--- src/rtl/param_commit_sequencer.sv ---
// Host parameter write queue with an atomic shadow-to-bank commit at each sim-step tick.
// Writes are staged into a shadow bank, then copied to params_out_o in a single cycle.
module param_commit_sequencer #(
   parameter int unsigned          NPARAM       = 8,
   parameter int unsigned          AW           = 3,
   parameter int unsigned          DEPTH        = 8,
   parameter logic [NPARAM*32-1:0] RESET_VALUES = '0
) (
   input  logic                     clk_i,
   input  logic                     reset_i,
   input  logic                     wr_valid_i,
   input  logic [AW-1:0]            wr_addr_i,
   input  logic [31:0]              wr_data_i,
   output logic                     wr_ready_o,
   input  logic                     sim_tick_i,
   output logic [NPARAM*32-1:0]     params_out_o,
   output logic                     commit_done_o,
   output logic [$clog2(DEPTH):0]   pending_o,
   output logic                     busy_o,
   output logic [2:0]               err_flags_o,
   input  logic                     err_clear_i
);

   localparam int unsigned PtrW = $clog2(DEPTH);
   localparam int unsigned CntW = PtrW + 1;

   typedef enum logic [1:0] {StIdle, StDrain, StCommit} state_e;

   state_e                 state_q;
   logic [CntW-1:0]        cnt_q;
   logic [CntW-1:0]        count_q, count_d;
   logic [PtrW-1:0]        wr_ptr_q, rd_ptr_q;
   logic [2:0]             err_q, err_d;
   logic                   commit_done_q;
   logic [NPARAM*32-1:0]   params_q;
   logic [31:0]            shadow_q [NPARAM];
   logic [NPARAM*32-1:0]   shadow_flat;
   logic [AW+31:0]         fifo_mem [DEPTH];
   logic [AW+31:0]         pop_entry;
   logic [AW-1:0]          pop_addr;
   logic [31:0]            pop_data;
   logic                   push, pop, pop_bad;

   assign wr_ready_o = (count_q < CntW'(DEPTH));
   assign push       = wr_valid_i & wr_ready_o;
   assign pop        = (state_q == StDrain);
   assign pop_entry  = fifo_mem[rd_ptr_q];
   assign pop_addr   = pop_entry[AW+31:32];
   assign pop_data   = pop_entry[31:0];
   assign pop_bad    = pop & (32'(pop_addr) >= NPARAM);

   always_comb begin
      count_d = count_q;
      if (push && !pop) begin
         count_d = count_q + CntW'(1);
      end else if (pop && !push) begin
         count_d = count_q - CntW'(1);
      end
   end

   // A sticky set in the same cycle as err_clear_i wins.
   always_comb begin
      err_d    = err_q & ~{3{err_clear_i}};
      err_d[0] = err_d[0] | (wr_valid_i & ~wr_ready_o);
      err_d[1] = err_d[1] | pop_bad;
      err_d[2] = err_d[2] | (sim_tick_i & (state_q != StIdle));
   end

   always_comb begin
      shadow_flat = '0;
      for (int i = 0; i < NPARAM; i++) begin
         shadow_flat[32*i +: 32] = shadow_q[i];
      end
   end

   // Storage needs no reset: pointers and occupancy define what is valid.
   always_ff @(posedge clk_i) begin
      if (push) begin
         fifo_mem[wr_ptr_q] <= {wr_addr_i, wr_data_i};
      end
   end

   always_ff @(posedge clk_i or posedge reset_i) begin
      if (reset_i) begin
         state_q       <= StIdle;
         cnt_q         <= '0;
         count_q       <= '0;
         wr_ptr_q      <= '0;
         rd_ptr_q      <= '0;
         err_q         <= '0;
         commit_done_q <= 1'b0;
         params_q      <= RESET_VALUES;
         for (int i = 0; i < NPARAM; i++) begin
            shadow_q[i] <= RESET_VALUES[32*i +: 32];
         end
      end else begin
         commit_done_q <= 1'b0;
         count_q       <= count_d;
         err_q         <= err_d;
         if (push) begin
            wr_ptr_q <= wr_ptr_q + PtrW'(1);
         end
         if (pop) begin
            rd_ptr_q <= rd_ptr_q + PtrW'(1);
            for (int i = 0; i < NPARAM; i++) begin
               if (pop_addr == AW'(i)) begin
                  shadow_q[i] <= pop_data;
               end
            end
         end
         case (state_q)
            StIdle: begin
               if (sim_tick_i) begin
                  cnt_q   <= count_q;
                  state_q <= (count_q != '0) ? StDrain : StCommit;
               end
            end
            StDrain: begin
               cnt_q <= cnt_q - CntW'(1);
               if (cnt_q == CntW'(1)) begin
                  state_q <= StCommit;
               end
            end
            StCommit: begin
               params_q      <= shadow_flat;
               commit_done_q <= 1'b1;
               state_q       <= StIdle;
            end
            default: state_q <= StIdle;
         endcase
      end
   end

   assign params_out_o  = params_q;
   assign commit_done_o = commit_done_q;
   assign pending_o     = count_q;
   assign busy_o        = (state_q != StIdle);
   assign err_flags_o   = err_q;

endmodule

--- config.mk ---
export PLATFORM = ihp-sg13g2
export DESIGN_NAME = param_commit_sequencer
export DESIGN_NICKNAME = d
export VERILOG_FILES = /design/src/rtl/param_commit_sequencer.sv
export SDC_FILE = /design/constraint.sdc
export NUM_CORES = 1
export LEC_CHECK = 0
export BUFFER_PORTS_ARGS = -buffer_cell sg13g2_buf_1
export CAP_MARGIN = 40
export CORE_MARGIN = 25
export CORE_UTILIZATION = 43
export CTS_CLUSTER_DIAMETER = 200
export DETAILED_ROUTE_END_ITERATION = 8
export MAX_ROUTING_LAYER = Metal4
export SYNTH_ARGS = -nofsm -noshare
export SYNTH_HDL_FRONTEND = slang
export SYNTH_SLANG_ARGS = --single-unit
--- constraint.sdc ---
create_clock -name clk_i -period 16.2 [get_ports clk_i]
set_input_delay 3.24 -clock clk_i [delete_from_list [all_inputs] [get_ports clk_i]]
set_output_delay 3.24 -clock clk_i [all_outputs]
set_load 0.01 [all_outputs]
==> results of run 1 <==
Yosys cell counts (7+ instances only):
cell type and count:
mux2_1 824, dfrbpq_1 812, buf_2 101, mux4_1 68
buf_1 53, buf_8 22, nand2_1 16, buf_16 13
inv_1 11, o21ai_1 11, buf_4 10, nor2_1 10
nand2b_1 9, nor3_2 8, nor3_1 7
flip-flops by register name, indices dropped and copies added, names as in the netlist:
| register | flops |
|---|---|
| shadow_flat | 256 |
| wr_ptr_q | 3 |
| params_out_o | 256 |
| fifo_mem | 280 |
| err_flags_o | 3 |
| rd_ptr_q | 3 |
| pending_o | 4 |
| commit_done_o | 1 |
| state_q | 2 |
| cnt_q | 4 |
kinds of logic (layout without fill, tap and decap cells):
kind of cell	Yosys count	count (layout)	synth area share, %
other	1	281	0.0119
buffers and inverters	213	676	4.32
DFF	812	812	65.2
muxes	894	894	28.8
xor gates and xnor gates	10	10	0.238
AOI/OAI and AO/OA	20	20	0.312
and+or+nand+nor	73	73	1.17
power breakdown:
group / internal [mW] / switching [mW] / total [mW]
registers: 3.69 / 0.284 / 3.97
logic: 0.840 / 0.689 / 1.53
clock network: 1.15 / 0.587 / 1.75
worst max-delay path, cell delays in order:
cell and delay, ns:
buf_1 0.05, inv_1 0.09, buf_1 0.23, buf_1 0.26, buf_1 0.24, buf_1 0.24
buf_1 0.24, buf_1 0.24, buf_1 0.26, buf_1 0.23
layer usage:
layer,vias up,track usage (%)
Metal5,-,-
Metal3,103,13.8
Metal4,0,0.0365
Metal2,8340,18.3
Metal1,9153,-
worst min path at each step:
stage	to	slack (ns)
after CTS	params_out_o[20]$_DFFE_PP0P_	0.27
after global placement	err_flags_o[1]$_DFF_PP0_	0.26
after global routing	params_out_o[250]$_DFFE_PP0P_	0.28
after floorplan	cnt_q[3]$_DFFE_PP0P_	0.27
final	err_flags_o[1]$_DFF_PP0_	0.28
after detailed placement	err_flags_o[1]$_DFF_PP0_	0.27
through the flow:
step | hold slack (ns) | utilization, %
CTS | 0.266 | 49.9
detailed placement | 0.267 | 45.7
global placement | 0.265 | 45.7
finish | 0.275 | 49.9
floorplan | 0.272 | -
global route | 0.278 | 49.9
area by class of cell:
type                       count  area share (%)
timing repair buffer         532            5.50
tie                          280            2.89
multi-input combinational    997            26.5
sequential                   812            56.6
inverter                      14           0.116
clock inverter                 1          0.0155
antenna                        1         0.00775
clock buffer                 129            8.33
==> results.md, run 1 <==
STA:
- After layout, the worst setup slack is between 10 and 15 ns.
- The largest clock skew in the final design is 0.0140 ns.
- In the final timing run, aggregate negative setup slack is 0 ns.
- Headroom to the max-slew limit came out at between 60% and 70%.
- The count of endpoints failing setup in the final report is 0.
- The max-fanout violation count is 1.
- The final critical path time including I/O delays and setup is 5.14 ns.
- Setup repair after global routing left no endpoint under its margin.
- For the pin with the worst max-slew slack, the measured transition is roughly 0.85 ns.
- For this run, the top clock speed supported by timing is between 0.15 and 0.2 GHz.
- The number of pins with negative max-slew slack in the final report is 0.
- The final critical-path share of the clock period is 31.7%.
- The final hold violation count is 0.

GRT:
- The via count of the first global-routing pass is roughly 20k.
- Summed over all layers, the global routing overflow is 0.
- The maximum number of pins on one net before global-route repair is 17.
- The initial antenna violation count was 1.
- For this run, the total global-route usage over all layers was measured as a little over a tenth.
- The wire length of the first global-routing pass is 166000 um.

Floorplan:
- The height of the chip is 427 um.
- around 300 I/O pins were placed.
- For this configuration, the core starts out at a cell density of around 43%.
- The die covers 0.182 sq mm.
- The tapcell count is 0.
- The horizontal extent of the die is about 430 um.
- The initialized floorplan defines 99 standard-cell rows.
- The total area inside the core boundary comes to between 0.1 and 0.15 sq mm.

Route:
- The routed layout has 17.6k vias.
- The remaining number of nets flagged by the antenna check after routing is 0.
- The routed length on Metal4 is 913 um.
- After detailed routing, the wire length on Metal2 is 58100 um.
- The detailed-router iteration count before antenna repair is 4.
- After detailed routing, the number of vias per cell comes to approximately 6.4.
- Wires add up to around 110000 um.
- The post-detailed-route DRC marker count is 0.
- In this run, the number of DRC markers left after iteration 0 of detailed routing was around 700.
- The wire length on Metal3 is around 54000 um.
- Dividing the detail-routed wire length by the instance count gives roughly 40 um.
- The highest routing layer actually used is Metal4.

Min path:
- The launch point of the worst hold path is err_flags_o[1]$_DFF_PP0_.
- The class of the tightest hold or removal check is reg2reg.
- The depth of the worst hold-timing path is 1.

CTS:
- In this run, CTS created clock tree buffers numbering between 100 and 150.
- The CTS tree is built.
- The clock passes through at most 3 buffers.
- Buffers inserted to repair hold after CTS numbered 0.
- The tree is rooted in a buf_16.
- The number of gates resized after CTS was 0.
- The clock sink count is just over 800.
- The level count of the clock H-tree is 4.
- The insertion delay of the later-clocked pin in the worst-skew pair is between 0.3 and 0.4 ns.
- The total setup buffers inserted after CTS is 0.
- After clock tree synthesis, the clock-pin slew on the worst setup and hold paths is ~0.030 ns.

Critical path:
- The most critical setup path has its endpoint at shadow_flat[13]$_DFFE_PP0P_.
- The critical path is of the in2async type.
- Of all nets on the critical path, the largest fanout is 8.
- Across all register-to-register paths, the minimum setup slack is about 14 ns.
- The depth of the worst register-to-register path is 9.
- Data on the critical path arrives at its endpoint at around 5.3 ns.
- Tracing the worst setup path back leads to its startpoint at reset_i.
- The startpoint identified for the worst register-to-register timing path is rd_ptr_q[0]$_DFFE_PP0P_.
- The startpoint type of the worst setup path is a primary input.
- The worst register-to-register path ends at shadow_flat[108]$_DFFE_PP0P_.
- For the worst setup path, the data required time is around 16 ns.
- The critical path endpoint category is an asynchronous set/reset pin.

Power:
- In this run the power density over the cells is 103 mW/mm^2.
- The maximum vdd ir drop is 0.00141 V.
- The analysis attributes to cell leakage a power of around 5000 nW.
- The post-layout total power is just over 7 mW.

Job:
- Across the run, the number of max-cap violations was 0.

Place:
- Once detailed placement completed, the half-perimeter wirelength came to 86000 um.
- The final estimated routing congestion in global placement is about 0.70.
- In this run the tool buffered the top-level ports with between 300 and 400 buffer cells.
- The worst setup slack after placement is approximately 11 ns.
- Once placement completed, the tool counted placed cells totaling between 2k and 3k.
- After detailed placement, the total cell area comes to 0.0644 sq mm.

Synth:
- The mean area per synthesized cell is around 30 sq um.
- The synthesized design contains a little over 800 register bits.
- The total number of yosys warnings is 1.
- The cell type contributing the most total cell area after synthesis is dfrbpq_1.
- In this run, distinct cell masters in the synthesized netlist total 33.
- Yosys attributes the largest share of cell area to dfrbpq_1 (65%), mux2_1 (24%), mux4_1 (4.2%), buf_2 (1.5%), buf_16 (0.97%).
- After technology mapping, the gate count stands at 2023.
- The netlist area before placement is approximately 0.061 sq mm.
- The share of the synthesized area in the top cell type is 65.2%.
- The predominant post-synthesis flop cell is dfrbpq_1.
- The sequential-to-total area share from yosys stat is roughly 65%.

Finish:
- The finished cells cover about 0.07 sq mm.
- The synthesis-to-layout area growth is 15.1%.
- Excluding fillers, the count of instances in the completed layout stands at roughly 2.8k.
- The sequential cells in the finished layout cover a total of approximately 0.040 sq mm.
- The net total in the final layout is 2796.
- Cells with a size suffix above 1 make up around 5.2% of the layout.
- The layout has ~7.2k filler cells.
- The library cells used most frequently in the layout, excluding fill and tap cells, are mux2_1 (824), dfrbpq_1 (812), buf_1 (532).
- The library cell used most frequently in the layout, excluding fill and tap cells, is mux2_1.
- The multi-input combinational cells in the finished layout cover a total of 0.0186 sq mm.

Run status:
- The checks that failed: fanout limit.
- The flow ran to the end, but the final reports show violations.
Note: power is estimated with default switching activity, not from simulation.
==> run 2: changes to the inputs <==
Settings changed: PLACE_DENSITY set to 0.65.
Clock period 16.2 ns to 4.5 ns, I/O delays scaled along.
==> results.md, run 2 (synthesized netlist as in run 1, its figures left out) <==
Run status:
- The flow ran to the end, but the final reports show violations.
- The final reports fail on fanout limit.

Finish:
- After filler insertion, the fill cell instance count of the layout stands at 7168.
- The library cells used most frequently in the layout, excluding fill and tap cells, are mux2_1 (824), dfrbpq_1 (812), buf_1 (530).
- The number of diodes is 0.
- The share of final-layout standard cells stronger than drive strength 1 is approximately 5.4%.
- The flip-flop count of the largest register, all copies and words added is 280.
- The synthesis-to-layout area growth is 15.1%.
- Ranked by flip-flop count, first place goes to fifo_mem.
- The share of the core filled with cells is 49.9%.
- The library cell used most frequently in the layout, excluding fill and tap cells, is mux2_1.
- After the last flow step, the layout net total stands at between 2k and 3k.

CTS:
- The clock net in this run drives a total of about 810 sinks.
- The post-cts hold buffer count is 0.
- After clock tree synthesis, the clock-pin slew on the worst setup and hold paths is about 0.03 ns.
- The cell at the root of the clock tree is buf_16.
- The H-tree generated during clock tree synthesis spans 4 levels.
- The number of CTS-inserted buffers is between 100 and 150.
- Once the clock tree was built, the setup fixing pass inserted 0 buffers.
- The clock reaches the later pin of the worst-skew pair after roughly 0.36 ns.
- In this run the deepest clock path goes through 3 buffers.
- TritonCTS built the clock tree.
- The count of instances resized after the clock tree is built is 0.

GRT:
- Entering global routing, the biggest net connects 17 pins.
- The via count of the first global-routing pass is about 20k.
- The initial antenna violation count was 0.
- The total congestion overflow is 0.
- The total global routing track utilization is approximately 11%.
- The first global-routing pass estimated 167000 um of wire.

Critical path:
- The kind of critical path is reg2reg.
- The critical path endpoint category is a flip-flop.
- In this run the critical register-to-register path is captured at shadow_flat[171]$_DFFE_PP0P_.
- STA puts the critical path data arrival time at between 2 and 3 ns.
- The maximum fanout along the worst path is 8.
- The worst register-to-register path has a setup slack of about 1.9 ns.
- At the worst endpoint, the required time is between 4 and 5 ns.
- The startpoint identified for the worst register-to-register timing path is rd_ptr_q[1]$_DFFE_PP0P_.
- The startpoint type of the worst setup path is a flip-flop.
- The depth of the worst register-to-register path is 9.

STA:
- Setup violations remaining at the end of the flow were counted as 0.
- The clock period could shrink to about 2.6 ns.
- Setup repair after global routing left no endpoint under its margin.
- The final hold violation count was 0.
- The largest clock skew in the final design is 0.0100 ns.
- The tightest slew margin relative to the limit is 74.6%.
- The max-fanout violation count came to 1.
- After routing, the total negative slack on setup checks comes to 0 ns.
- The worst path uses between 50% and 60% of the clock period.
- The maximum achievable frequency is between 0.3 and 0.4 GHz.
- The number of pins with negative max-slew slack in the final report is 0.
- The actual slew at the worst max-slew pin is about 0.64 ns.

Route:
- The highest routing layer actually used is Metal4.
- The per-cell via count in the routed design is between 6 and 7.
- The detailed router placed 17.5k vias in this run.
- The post-detailed-route DRC marker count is 0.
- The detailed router put a total of 57200 um of wire on Metal2.
- The first TritonRoute pass finished after 6 iterations.
- The routed design uses 689 um of Metal4 wire.
- The detail route stage leaves a number of antenna-violating nets equal to 0.
- Dividing the detail-routed wire length by the instance count gives 41.0 um.
- Wire segments on Metal3 add up to 55500 um in the final route.
- The starting DRC count in detailed routing is between 600 and 700.
- For this block, the routed nets add up to 113000 um of wire.

Power:
- The maximum vdd ir drop is approximately 0.0042 V.
- The total leakage power is between 4000 and 5000 nW.
- The power density of the placed cells is between 300 and 400 mW/mm^2.
- The design draws roughly 26 mW.

Place:
- Routability-driven placement finished with a final weighted congestion of approximately 0.69.
- The wire-length estimate of the detail-placed layout is just under 90000 um.
- Port buffering added 305 buffers.

Floorplan:
- For this floorplan the total number of well-tap instances is 0.
- The region available for standard cell placement spans 0.141 sq mm.
- The die covers around 0.18 sq mm.
- Measured along the y axis, the die boundary spans 427 um.
- The initial utilization of the core area, before any placement, comes to a little over two fifths.
- The horizontal extent of the die is about 430 um.
- The standard-cell row count is 99.
- The number of ports placed on the die boundary is between 300 and 400.

Min path:
- The worst-case hold path end point is err_flags_o[1]$_DFF_PP0_.
- The class of the tightest hold or removal check is reg2reg.
- The depth of the worst hold-timing path is 1.
- The startpoint identified for the worst hold timing path is err_flags_o[1]$_DFF_PP0_.

Job:
- The tool flagged a number of max-cap violations equal to 0.
## run 2: cell type report
| class | count | area [sq um] | share of cell area [%] |
|---|---|---|---|
| sequential | 812 | 39800 | 56.6 |
| inverter | 14 | 87.1 | 0.124 |
| multi-input combinational | 997 | 18600 | 26.5 |
| tie | 280 | 2030 | 2.89 |
| clock buffer | 129 | 5850 | 8.33 |
| clock inverter | 1 | 10.9 | 0.0155 |
| timing repair buffer | 534 | 3890 | 5.53 |
## run 2: worst max path at each step
stage                     cells past startpoint               startpoint  slack (ns)                      endpoint
after floorplan                               1                  reset_i        1.11          cnt_q[0]$_DFFE_PP0P_
after global placement                        7               wr_valid_i        1.93      fifo_mem[1][4]$_DFFE_PP_
after detailed placement                      8               wr_valid_i        1.90      fifo_mem[4][8]$_DFFE_PP_
after CTS                                     8  rd_ptr_q[1]$_DFFE_PP0P_        1.94  shadow_flat[104]$_DFFE_PP0P_
after global routing                          9  rd_ptr_q[1]$_DFFE_PP0P_        1.72  shadow_flat[171]$_DFFE_PP0P_
final                                         9  rd_ptr_q[1]$_DFFE_PP0P_        1.95  shadow_flat[171]$_DFFE_PP0P_
## run 2: worst max-delay path: stages, from the launching register on
cell and delay [ns]:
dfrbpq_1 0.27, buf_1 0.24, buf_1 0.22, inv_1 0.10, nand4_1 0.07, nand4_1 0.32, nor3_2 0.48, buf_1 0.28
buf_1 0.23, mux2_1 0.21
## run 2: metal layers
layer   global-route usage [%]  vias to the layer above
Metal5                       -                        -
Metal4                       0                        0
Metal3                    14.2                       84
Metal2                    18.1                     8283
Metal1                       -                     9145
## run 2: power breakdown
group | internal [mW] | switching (mW) | total, mW
registers | 13.3 | 1.02 | 14.3
logic | 3.03 | 2.49 | 5.52
clock network | 4.16 | 2.10 | 6.26
total | 20.5 | 5.60 | 26.1
## run 2: per-stage QoR
stage          instances  setup WS (ns)  instance area (sq um)  hold WS [ns]
2_1_floorplan       2302           1.11                  63100         0.272
3_3_place_gp        2637           1.93                  64400         0.264
3_5_place_dp        2637           1.90                  64400         0.265
4_1_cts             2767           1.94                  70300         0.273
5_1_grt             2767           1.72                  70300         0.299
6_report            2767           1.95                  70300         0.271
